**src/rtl/wallace_mult_arbiter.sv**
```systemverilog
// Round-robin front end sharing one combinational multiplier between two requesters; product returned tagged with requester id.
// Latency: rsp_valid LATENCY+1 cycles after the handshake. Backpressure: a stalled response holds the block busy; new requests wait.
module wallace_mult_arbiter #(
    parameter int WIDTH   = 8,
    parameter int LATENCY = 2
) (
    input  logic               clk,
    input  logic               rst_n,
    input  logic               req0_valid,
    output logic               req0_ready,
    input  logic [WIDTH-1:0]   req0_a,
    input  logic [WIDTH-1:0]   req0_b,
    input  logic               req1_valid,
    output logic               req1_ready,
    input  logic [WIDTH-1:0]   req1_a,
    input  logic [WIDTH-1:0]   req1_b,
    output logic [WIDTH-1:0]   mul_a,
    output logic [WIDTH-1:0]   mul_b,
    input  logic [2*WIDTH-1:0] mul_p,
    output logic               rsp_valid,
    input  logic               rsp_ready,
    output logic [2*WIDTH-1:0] rsp_p,
    output logic               rsp_id,
    output logic               busy
);
    typedef enum logic [1:0] {IDLE, WAIT, RESP} state_t;

    // LATENCY is limited to 1..15 so the settle count fits in four bits.
    localparam logic [3:0] CNT_INIT = 4'(LATENCY - 1);

    state_t     state;
    state_t     state_next;
    logic [3:0] cnt;
    logic       last_grant;
    logic       grant_vld;
    logic       grant_id;

    always_comb begin
        grant_vld = 1'b0;
        grant_id  = 1'b0;
        if (state == IDLE && rst_n) begin
            if (req0_valid && req1_valid) begin
                grant_vld = 1'b1;
                grant_id  = ~last_grant;
            end else if (req0_valid) begin
                grant_vld = 1'b1;
            end else if (req1_valid) begin
                grant_vld = 1'b1;
                grant_id  = 1'b1;
            end
        end
    end

    assign req0_ready = grant_vld && !grant_id;
    assign req1_ready = grant_vld && grant_id;
    assign busy       = (state != IDLE);

    always_comb begin
        state_next = state;
        case (state)
            IDLE:    if (grant_vld) state_next = WAIT;
            WAIT:    if (cnt == 4'd0) state_next = RESP;
            RESP:    if (rsp_ready) state_next = IDLE;
            default: state_next = IDLE;
        endcase
    end

    always_ff @(posedge clk or negedge rst_n) begin
        if (!rst_n) begin
            state <= IDLE;
        end else begin
            state <= state_next;
        end
    end

    always_ff @(posedge clk or negedge rst_n) begin
        if (!rst_n) begin
            mul_a      <= '0;
            mul_b      <= '0;
            rsp_valid  <= 1'b0;
            rsp_p      <= '0;
            rsp_id     <= 1'b0;
            cnt        <= 4'd0;
            last_grant <= 1'b1;
        end else begin
            case (state)
                IDLE: begin
                    if (grant_vld) begin
                        mul_a      <= grant_id ? req1_a : req0_a;
                        mul_b      <= grant_id ? req1_b : req0_b;
                        rsp_id     <= grant_id;
                        last_grant <= grant_id;
                        cnt        <= CNT_INIT;
                    end
                end
                WAIT: begin
                    // Operands stay frozen; mul_p is only sampled once the settle window expires.
                    if (cnt == 4'd0) begin
                        rsp_p     <= mul_p;
                        rsp_valid <= 1'b1;
                    end else begin
                        cnt <= cnt - 4'd1;
                    end
                end
                RESP: begin
                    if (rsp_ready) rsp_valid <= 1'b0;
                end
                default: ;
            endcase
        end
    end
endmodule
```
**config.mk**
```make
export PLATFORM = asap7
export DESIGN_NAME = wallace_mult_arbiter
export DESIGN_NICKNAME = d
export VERILOG_FILES = /design/src/rtl/wallace_mult_arbiter.sv
export SDC_FILE = /design/constraint.sdc
export NUM_CORES = 1
export LEC_CHECK = 0
export BUFFER_PORTS_ARGS = -buffer_cell BUFx2_ASAP7_75t_R
export CORE_ASPECT_RATIO = 0.6
export CORE_UTILIZATION = 50
export CORNER = TC
export DETAILED_ROUTE_END_ITERATION = 10
export PLACE_DENSITY = 0.81
export RECOVER_POWER = 100
export SYNTH_ARGS = -nofsm -noshare
export SYNTH_HDL_FRONTEND = slang
export SYNTH_SLANG_ARGS = --single-unit
export TNS_END_PERCENT = 30
```
**constraint.sdc**
```tcl
# times in ps, capacitances in fF
create_clock -name clk -period 290 [get_ports clk]
set_clock_uncertainty 5 [all_clocks]
set_input_delay 43.5 -clock clk [delete_from_list [all_inputs] [get_ports clk]]
set_output_delay 43.5 -clock clk [all_outputs]
set_load 2 [all_outputs]
```
==> metrics.md, run 1 <==
| Metric | Value |
|---|---|
| TNS Setup | `-3.25 ps` |
| Pre-CTS WS | `44.6 ps` |
| Core area | `56.3 µm²` |
| Final instance area | `41.3 µm²` |
| Predominant post-synthesis flop cell | `DFFASRHQNx1` |
| # IOs | `90` |
| Total power | `0.821 mW` |
| Drt via density | `5.77` |
| Relative slew slack | `44.8%` |
| Cell total after placement | `381` |
| DRC | `0` |
| # Max-Cap Violations | `0` |
| Critical path endpoint category | `output port` |
| ANT cells | `0` |
| Skew-Pair Late Insertion Delay | `55 ps` |
| CTS tree | `built` |
| Mapped cell area | `30.0 µm²` |
| Yosys reg bits | `41` |
| Worst-margin pin slew | `177 ps` |
| GP Congestion | `0.506` |
| FP Rows | `21` |
| Synth top area cells | `DFFASRHQNx1 52%, AO21x1 9.6%, NOR2x1 8.8%` |
| Commonest cells post-synth | `54 x INVx1, 41 x DFFASRHQNx1, 33 x AO21x1` |
| Clock Sink Count | `41` |
| Worst Setup Start Kind | `flop` |
| DR WL M4 | `55 µm` |
| Tot GR Track Use | `8.13%` |
| Largest area contributor in the netlist | `DFFASRHQNx1` |
| Most common cell in the synthesized netlist | `INVx1` |
| IO Port Bufs | `89` |
| Minimum clock period | `293 ps` |
| Syn avg cell area | `0.141 µm²` |
| Hold crit path type | `input pin to flop` |
| Fmax | `3410 MHz` |
| FILL cells | `317` |
| Final setup margin | `-2.98 ps` |
| CTS H-Tree Depth | `2` |
| Multi-input logic area | `10.8 µm²` |
| CTS Buf Count | `5` |
| HPWL after detailed placement | `474 µm` |
| Max clock buf depth | `2` |
| Leakage | `27.1 nW` |
| WL M3 | `270 µm` |
| DP Area | `38.9 µm²` |
| Ratio of cells with drive above 1 in the final layout | `42.3%` |
| Final period util | `101%` |
| Iteration-0 DRC Markers | `62` |
| Req. time, crit path | `242 ps` |
| Die area | `96.0 µm²` |
| Global-route wire length before repair | `1.03 mm` |
| Crit path DAT | `244 ps` |
| WL final | `616 µm` |
| Final setup viols | `2` |
| Die Width | `12.0 µm` |
| CTS root buffer | `BUFx2` |
| Yosys cell types | `25` |
| Post-synth top area share | `51.8%` |
| PD cells | `19,900 nW/µm²` |
| YS warnings | `1` |
| FF+latch area | `15.5 µm²` |
| Routed M2 length | `226 µm` |
| Vias in the first global route | `2,337` |
| Grt total ovfl | `0` |
| Mapped Cells | `213` |
| Post-synthesis sequential area ratio | `51.8%` |
| RSZ-0062 raised after global routing | `yes` |
| Nets@finish | `421` |
| WL/cell | `1.50 µm` |
| Min Hold Slack | `12.9 ps` |
| Post-layout instance count excluding filler cells | `411` |
| VDD IR-drop max | `8.74 mV` |
| TritonRoute pass-1 iters | `2` |
| Vias | `2,372` |
| Clock slew at reported path FFs | `39 ps` |
| Synthesis-to-layout area growth | `37.6%` |
| Largest net degree at the start of global routing | `42` |
| Die Span Y | `8.00 µm` |
| Top Metal Used | `M5` |
| Crit-path max FO | `5` |
| Slew Limit Fails | `0` |
| Final hold viol count | `0` |
| Violated checks | `setup timing` |
| WS Path Type | `flop to output port` |
| Asr flop ratio synth | `100%` |
| Post-route antenna net violation count | `0` |
| Status | `finished with violations` |
| Core Util, Final | `73.3%` |
| Initial Utilization | `53.2%` |
[critical path, stage by stage (launching register included)]
cell         delay [ps]
DFFASRHQNx1          66
AND3x2               37
OA211x2              41
NOR2x2               19
BUFx2                26
[cell families (layout without fill, tap and decap cells)]
kind of cell / count (synthesis) / in the layout / synth area share [%]
AOI/OAI and AO/OA: 62 / 62 / 21.9
buffers and inverters: 64 / 180 / 12.3
DFF: 41 / 41 / 51.8
other: 1 / 41 / 0.146
and+or+nand+nor: 45 / 45 / 13.9
[state kept, by name, summed over array words and instances, names as in the netlist]
| register | flops |
|---|---|
| cnt | 4 |
| last_grant | 1 |
| rsp_valid | 1 |
| mul_a | 8 |
| rsp_p | 16 |
| mul_b | 8 |
| rsp_id | 1 |
| state | 2 |
[power breakdown]
group / internal (mW) / switching (mW) / total (mW)
sequential: 0.269 / 0.0388 / 0.307
clock: 0.0322 / 0.0560 / 0.0882
combinational: 0.215 / 0.211 / 0.426
[worst paths after layout]
kind	from	to	slack, ps	cells after the start
min	mul_p[15]	rsp_p[15]	13	3
min in group asynchronous	rst_n	mul_b[1]	32	2
max in group asynchronous	rst_n	last_grant	174	2
max reg2reg	state[0]	mul_a[3]	-0.3	6
min reg2reg	mul_a[4]	mul_a[4]	64	2
max	state[0]	req0_ready	-3	4
[metal layers]
| metal | up-vias | GRT usage (%) |
|---|---|---|
| M4 | 74 | 2.39 |
| M6 | 0 | 0 |
| M5 | 0 | 5.51 |
| M2 | 1176 | 18.2 |
| M7 | - | 0 |
| M3 | 188 | 14.5 |
| M1 | 934 | - |
[timing repair]
item	in CTS	in global routing
hold buffers	20	0
hold endpoints to repair	20	0
endpoints found under the setup margin	2	2
setup buffers	2	0
gates resized for setup	2	0
pin swaps	2	0
[cell usage in the layout (no fill, tap or decap), drive strengths merged, types with 4 or more instances in the layout]
cell type and n:
AO22 4, AO21 37, TIEHI 41, OA22 12
INV 56, NOR2 30, DFFASRHQN 41, BUF 124
[area by class of cell]
type | instances | area share (%)
Sequential cell | 41 | 37.7
Multi-Input combinational cell | 107 | 26.1
Timing Repair Buffer | 118 | 21.5
Inverter | 54 | 5.72
Tie cell | 41 | 4.34
Tap cell | 42 | 2.97
Clock buffer | 6 | 1.31
Clock inverter | 2 | 0.389
No activity file was read; power rests on OpenSTA's default activity.
==> inputs of run 2 (changes only) <==
Settings changed: BUFFER_PORTS_ARGS -buffer_cell BUFx2_ASAP7_75t_R to -buffer_cell BUFx4_ASAP7_75t_R, CORE_UTILIZATION 50 to 40, PLACE_DENSITY 0.81 to 0.68.
==> run 2 against run 1 <==
Against the previous run:
- first-iteration DRC count up 3.2%
- combinational power up 14%
- register-to-register slack better by 8 ps
- routed wire length up 5.7%
- the flow still finishes with violations (setup timing)
- power up 12%
- critical endpoint is now req1_ready
- worst hold slack worse by 5.7 ps
- sequential power about the same
- cell count down 2.4%
- core utilization down 13 points
- fmax up 0.38%
==> metrics.md, run 2 (same netlist as run 1, synthesis figures left out) <==
| Metric | Value |
|---|---|
| Largest net degree at the start of global routing | `42` |
| Crit path DAT | `243 ps` |
| Final period util | `101%` |
| CTS root buffer | `BUFx4` |
| # Max-Cap Violations | `0` |
| Pre-CTS WS | `32.7 ps` |
| Worst Setup Start Kind | `flop` |
| CTS H-Tree Depth | `2` |
| Synthesis-to-layout area growth | `45.1%` |
| Post-route antenna net violation count | `0` |
| Ratio of cells with drive above 1 in the final layout | `39.7%` |
| CTS tree | `built` |
| Worst-margin pin slew | `185 ps` |
| CTS Buf Count | `5` |
| Critical path endpoint category | `output port` |
| ANT cells | `0` |
| Switching Share | `33.5%` |
| Clock share of power | `13.4%` |
| Commonest cells after routing, fill and taps aside | `92 x BUFx4, 54 x INVx1, 41 x DFFASRHQNx1, 41 x TIEHIx1, 33 x AO21x1` |
| Grt M2 use | `18.2%` |
| Top Registers | `rsp_p: 16 flops, mul_a: 8 flops, mul_b: 8 flops` |
| Vias in the first global route | `2,329` |
| DRC | `0` |
| WS Path Type | `flop to output port` |
| Cell total after placement | `386` |
| Seq pwr share | `33.6%` |
| Grt total ovfl | `0` |
| TNS Setup | `-1.89 ps` |
| Worst path slowest cell | `DFFASRHQNx1` |
| RSZ-0062 raised after global routing | `yes` |
| Pint | `0.609 mW` |
| Skew-Pair Late Insertion Delay | `55 ps` |
| Clock Sink Count | `41` |
| Global-route wire length before repair | `1.08 mm` |
| Register name with the most flops | `rsp_p` |
| Drt via density | `5.87` |
| Switch Pwr | `0.307 mW` |
| DR WL M4 | `63 µm` |
| FP Rows | `24` |
| Final setup viols | `1` |
| Tot GR Track Use | `7.31%` |
| Final hold viol count | `0` |
| Clock slew at reported path FFs | `24 ps` |
| M3 usage | `11.9%` |
| Minimum clock period | `292 ps` |
| Most common cell after layout, fill and taps aside | `BUFx4` |
| Critical path's top delay family | `flip-flops` |
| Leakage | `32.1 nW` |
| PD cells | `21,100 nW/µm²` |
| FILL cells | `404` |
| Nets@finish | `405` |
| Iteration-0 DRC Markers | `64` |
| Buffers & Inverters on Critical Path | `2` |
| Hold crit path type | `input pin to flop` |
| DP Area | `41.6 µm²` |
| Max clock buf depth | `2` |
| Core area | `72.1 µm²` |
| WL/cell | `1.62 µm` |
| Relative slew slack | `42.1%` |
| M4 global-route usage | `2.71%` |
| Largest register FFs | `16` |
| Slew Limit Fails | `0` |
| Slowest stage delay, CP | `66 ps` |
| Crit path cell chain | `AND3x4 -> OA211x2 -> BUFx12f -> BUFx6f` |
| Routed M2 length | `286 µm` |
| Die area | `115 µm²` |
| Fmax | `3430 MHz` |
| Final instance area | `43.5 µm²` |
| Total power | `0.916 mW` |
| Crit-path max FO | `3` |
| HPWL after detailed placement | `469 µm` |
| VDD IR-drop max | `7.64 mV` |
| TritonRoute pass-1 iters | `2` |
| Min Hold Slack | `7.19 ps` |
| Req. time, crit path | `242 ps` |
| Die Span Y | `8.71 µm` |
| Die Width | `13.2 µm` |
| Core Util, Final | `60.4%` |
| Busiest layer in global routing | `M2` |
| Post-layout instance count excluding filler cells | `401` |
| GP Congestion | `0.532` |
| WL final | `651 µm` |
| Status | `finished with violations` |
| IO Port Bufs | `89` |
| Violated checks | `setup timing` |
| Vias | `2,353` |
| Initial Utilization | `41.6%` |
| Gate power share | `53.0%` |
| # IOs | `90` |
| WL M3 | `257 µm` |
| Final setup margin | `-1.89 ps` |
-- run 2: cell types whose count changed in the layout (fill, tap and decap cells not counted) --
cell    before  now
BUFx8        1    2
INVx4        1    0
BUFx4f       0    1
BUFx4        0   92
AND3x2       1    0
INVx3        1    0
BUFx3        5    8
BUFx2      117    3
BUFx10       0    1
BUFx6f       0    2
AND3x4       0    1
-- run 2: cell type report --
| type | count | area, µm² | share of cell area (%) |
|---|---|---|---|
| sequential | 41 | 15.5 | 35.7 |
| clock buffer | 8 | 1.06 | 2.45 |
| multi-input combinational | 107 | 10.9 | 25.0 |
| tie | 41 | 1.79 | 4.12 |
| tap | 48 | 1.40 | 3.22 |
| inverter | 54 | 2.36 | 5.43 |
| timing repair buffer | 102 | 10.5 | 24.1 |
-- run 2: final timing paths --
| kind | depth (start not counted) | from | slack (ps) | end |
|---|---|---|---|---|
| setup / recovery | 4 | state[1] | -2 | req1_ready |
| hold / removal | 2 | mul_p[5] | 7 | rsp_p[5] |
| setup reg to reg | 7 | state[1] | 8 | mul_b[2] |
| hold reg to reg | 2 | mul_a[6] | 66 | mul_a[6] |
| max in group asynchronous | 2 | rst_n | 162 | last_grant |
| min in group asynchronous | 2 | rst_n | 35 | state[0] |
-- run 2: routing by layer --
metal / vias to the layer above / part of all wire [%]
M1: 902 / -
M2: 1213 / 44
M3: 174 / 39
M4: 64 / 9.7
M5: 0 / 6.8
M6: 0 / 0
M7: - / 0
-- run 2: power groups by stage --
stage          Clock, mW  Sequential, mW  Combinational, mW
6_report           0.123           0.308              0.485
3_3_place_gp           0           0.313              0.468
5_1_grt            0.129           0.313              0.511
4_1_cts            0.124           0.309              0.491
3_5_place_dp           0           0.313              0.471
2_1_floorplan          0           0.314              0.304
-- run 2: timing repair --
| item | CTS | global route |
|---|---|---|
| setup buffers | 6 | 0 |
| setup endpoints to repair | 2 | 2 |
| gates cloned | 1 | 0 |
| hold buffers | 0 | 0 |
| endpoints found under the hold margin | 0 | 0 |
| pin swaps | 3 | 0 |
| gates resized for setup | 8 | 1 |
-- run 2: worst reg2reg max path, delay by kind of cell, from the launching register on --
family,cells,stage delay (ps)
buffers and inverters,3,73
AOI/OAI and AO/OA,3,102
DFF,1,66
and+or+nand+nor,1,35
==> inputs of run 3 (changes only) <==
Settings changed: MAX_ROUTING_LAYER set to M5.
==> run 3 against run 2 <==
Against the previous run:
- core utilization decreased by 0.47 points
- combinational power about the same
- non-clock buffer count decreased by 1
- via count decreased by 2.9%
- sequential share of layout area increased by 0.28 points
- routed wire length decreased by 2.5%
- the run still ends with setup timing unresolved
- register-to-register slack got worse by 4 ps
- fmax decreased by 1.0%
- worst hold slack improved by 0.21 ps
==> metrics.md, run 3 (same netlist as run 1, synthesis figures left out) <==
| Metric | Value |
|---|---|
| Status | `finished with violations` |
| Violated checks | `setup timing` |
| Hold crit path type | `input pin to flop` |
| Largest net degree at the start of global routing | `42` |
| DRC | `0` |
| HPWL after detailed placement | `464 µm` |
| Drt via density | `5.71` |
| Req. time, crit path | `242 ps` |
| IO Port Bufs | `89` |
| Post-route antenna net violation count | `0` |
| DR WL M4 | `56 µm` |
| CTS Buf Count | `5` |
| VDD IR-drop max | `7.25 mV` |
| ANT cells | `0` |
| WL/cell | `1.59 µm` |
| Max clock buf depth | `2` |
| # IOs | `90` |
| Clock slew at reported path FFs | `24 ps` |
| Crit-path max FO | `4` |
| Final setup viols | `2` |
| RSZ-0062 raised after global routing | `yes` |
| Worst-margin pin slew | `182 ps` |
| CTS root buffer | `BUFx4` |
| Most common cell after layout, fill and taps aside | `BUFx4` |
| Critical path endpoint category | `output port` |
| Global-route wire length before repair | `1.06 mm` |
| Core Util, Final | `59.9%` |
| WS Path Type | `flop to output port` |
| Crit path DAT | `246 ps` |
| Pre-CTS WS | `32.5 ps` |
| Grt total ovfl | `0` |
| Skew-Pair Late Insertion Delay | `56 ps` |
| Final setup margin | `-4.96 ps` |
| Ratio of cells with drive above 1 in the final layout | `39.5%` |
| Multi-input logic area | `10.9 µm²` |
| Crit path cell chain | `AND3x4 -> OA211x2 -> BUFx12f -> BUFx6f` |
| Fmax | `3390 MHz` |
| Die area | `115 µm²` |
| Slew Limit Fails | `0` |
| GP Congestion | `0.552` |
| CTS tree | `built` |
| FP Rows | `24` |
| TritonRoute pass-1 iters | `4` |
| WL final | `635 µm` |
| # hold bufs at CTS | `0` |
| WL M3 | `266 µm` |
| Core area | `72.1 µm²` |
| Vias | `2,284` |
| Final period util | `102%` |
| Commonest cells after routing, fill and taps aside | `93 x BUFx4, 54 x INVx1, 41 x DFFASRHQNx1, 41 x TIEHIx1, 33 x AO21x1` |
| Top Registers | `rsp_p: 16 flops, mul_a: 8 flops, mul_b: 8 flops` |
| Worst Setup Start Kind | `flop` |
| Vias in the first global route | `2,257` |
| Worst path slowest cell | `DFFASRHQNx1` |
| FILL cells | `395` |
| PD cells | `20,700 nW/µm²` |
| Iteration-0 DRC Markers | `65` |
| Initial Utilization | `41.6%` |
| Buffers & Inverters on Critical Path | `2` |
| Largest register FFs | `16` |
| Synthesis-to-layout area growth | `44.0%` |
| Die Width | `13.2 µm` |
| Critical path's top delay family | `flip-flops` |
| Routed M2 length | `269 µm` |
| Minimum clock period | `295 ps` |
| Clock Sink Count | `41` |
| Die Span Y | `8.71 µm` |
| # Max-Cap Violations | `0` |
| Nets@finish | `404` |
| CTS H-Tree Depth | `2` |
| FF+latch area | `15.5 µm²` |
| Final hold viol count | `0` |
| Slowest stage delay, CP | `66 ps` |
| Relative slew slack | `43.2%` |
| Tot GR Track Use | `9.14%` |
| Leakage | `31.5 nW` |
| Register name with the most flops | `rsp_p` |
run 3: worst reg2reg max path: cells and delay by family (launching register included):
| family | cells | stage delay, ps |
|---|---|---|
| simple gates | 2 | 67 |
| compound gates | 1 | 25 |
| buf+inv | 4 | 118 |
| flops | 1 | 66 |
run 3: stage by stage:
stage / TNS, ps / power [mW] / hold slack [ps] / instance area [µm²] / instances
floorplan: 0 / 0.618 / 11.8 / 31.7 / 253
global placement: 0 / 0.781 / 66.7 / 41.6 / 386
detailed placement: 0 / 0.784 / 67.3 / 41.6 / 386
CTS: -4.51 / 0.904 / 6.67 / 43.3 / 400
global route: -112 / 0.930 / 4.64 / 43.2 / 400
finish: -5.00 / 0.893 / 7.39 / 43.2 / 400
run 3: layout make-up:
cell class	instances	area share (%)
Tap cell	48	3.24
Timing Repair Buffer	101	24.0
Clock buffer	7	1.76
Multi-Input combinational cell	107	25.2
Tie cell	41	4.15
Clock inverter	1	0.169
Sequential cell	41	36.0
Inverter	54	5.47
run 3: path summary, 6_finish.rpt:
| path | start | to | slack [ps] | cells after the start |
|---|---|---|---|---|
| worst max-delay path | state[1] | req1_ready | -5 | 4 |
| worst min-delay path | mul_p[7] | rsp_p[7] | 7 | 2 |
| worst max register to register | state[0] | rsp_p[3] | 4 | 7 |
| worst min register to register | mul_a[6] | mul_a[6] | 66 | 2 |
| max in group asynchronous | rst_n | last_grant | 165 | 2 |
| min in group asynchronous | rst_n | mul_a[7] | 37 | 2 |
run 3: layer usage:
metal	GRT usage, %	up-vias	share of wire [%]
M7	-	-	0
M3	12.4	142	42
M6	-	0	0
M1	-	900	-
M2	16.6	1182	42
M5	3.09	0	6.6
M4	2.57	60	8.8
run 3: power by group:
| group | switching [mW] | internal, mW |
|---|---|---|
| Sequential | 0.0390 | 0.270 |
| Clock | 0.0529 | 0.0475 |
| Combinational | 0.213 | 0.271 |
| Total | 0.305 | 0.589 |
run 3: repair_timing:
item                                    in CTS  in global routing
endpoints found under the setup margin       2                  2
endpoints found under the hold margin        0                  0
gates cloned                                 1                  0
resized for setup                            8                  0
pin swaps                                    3                  0
setup buffers                                5                  0
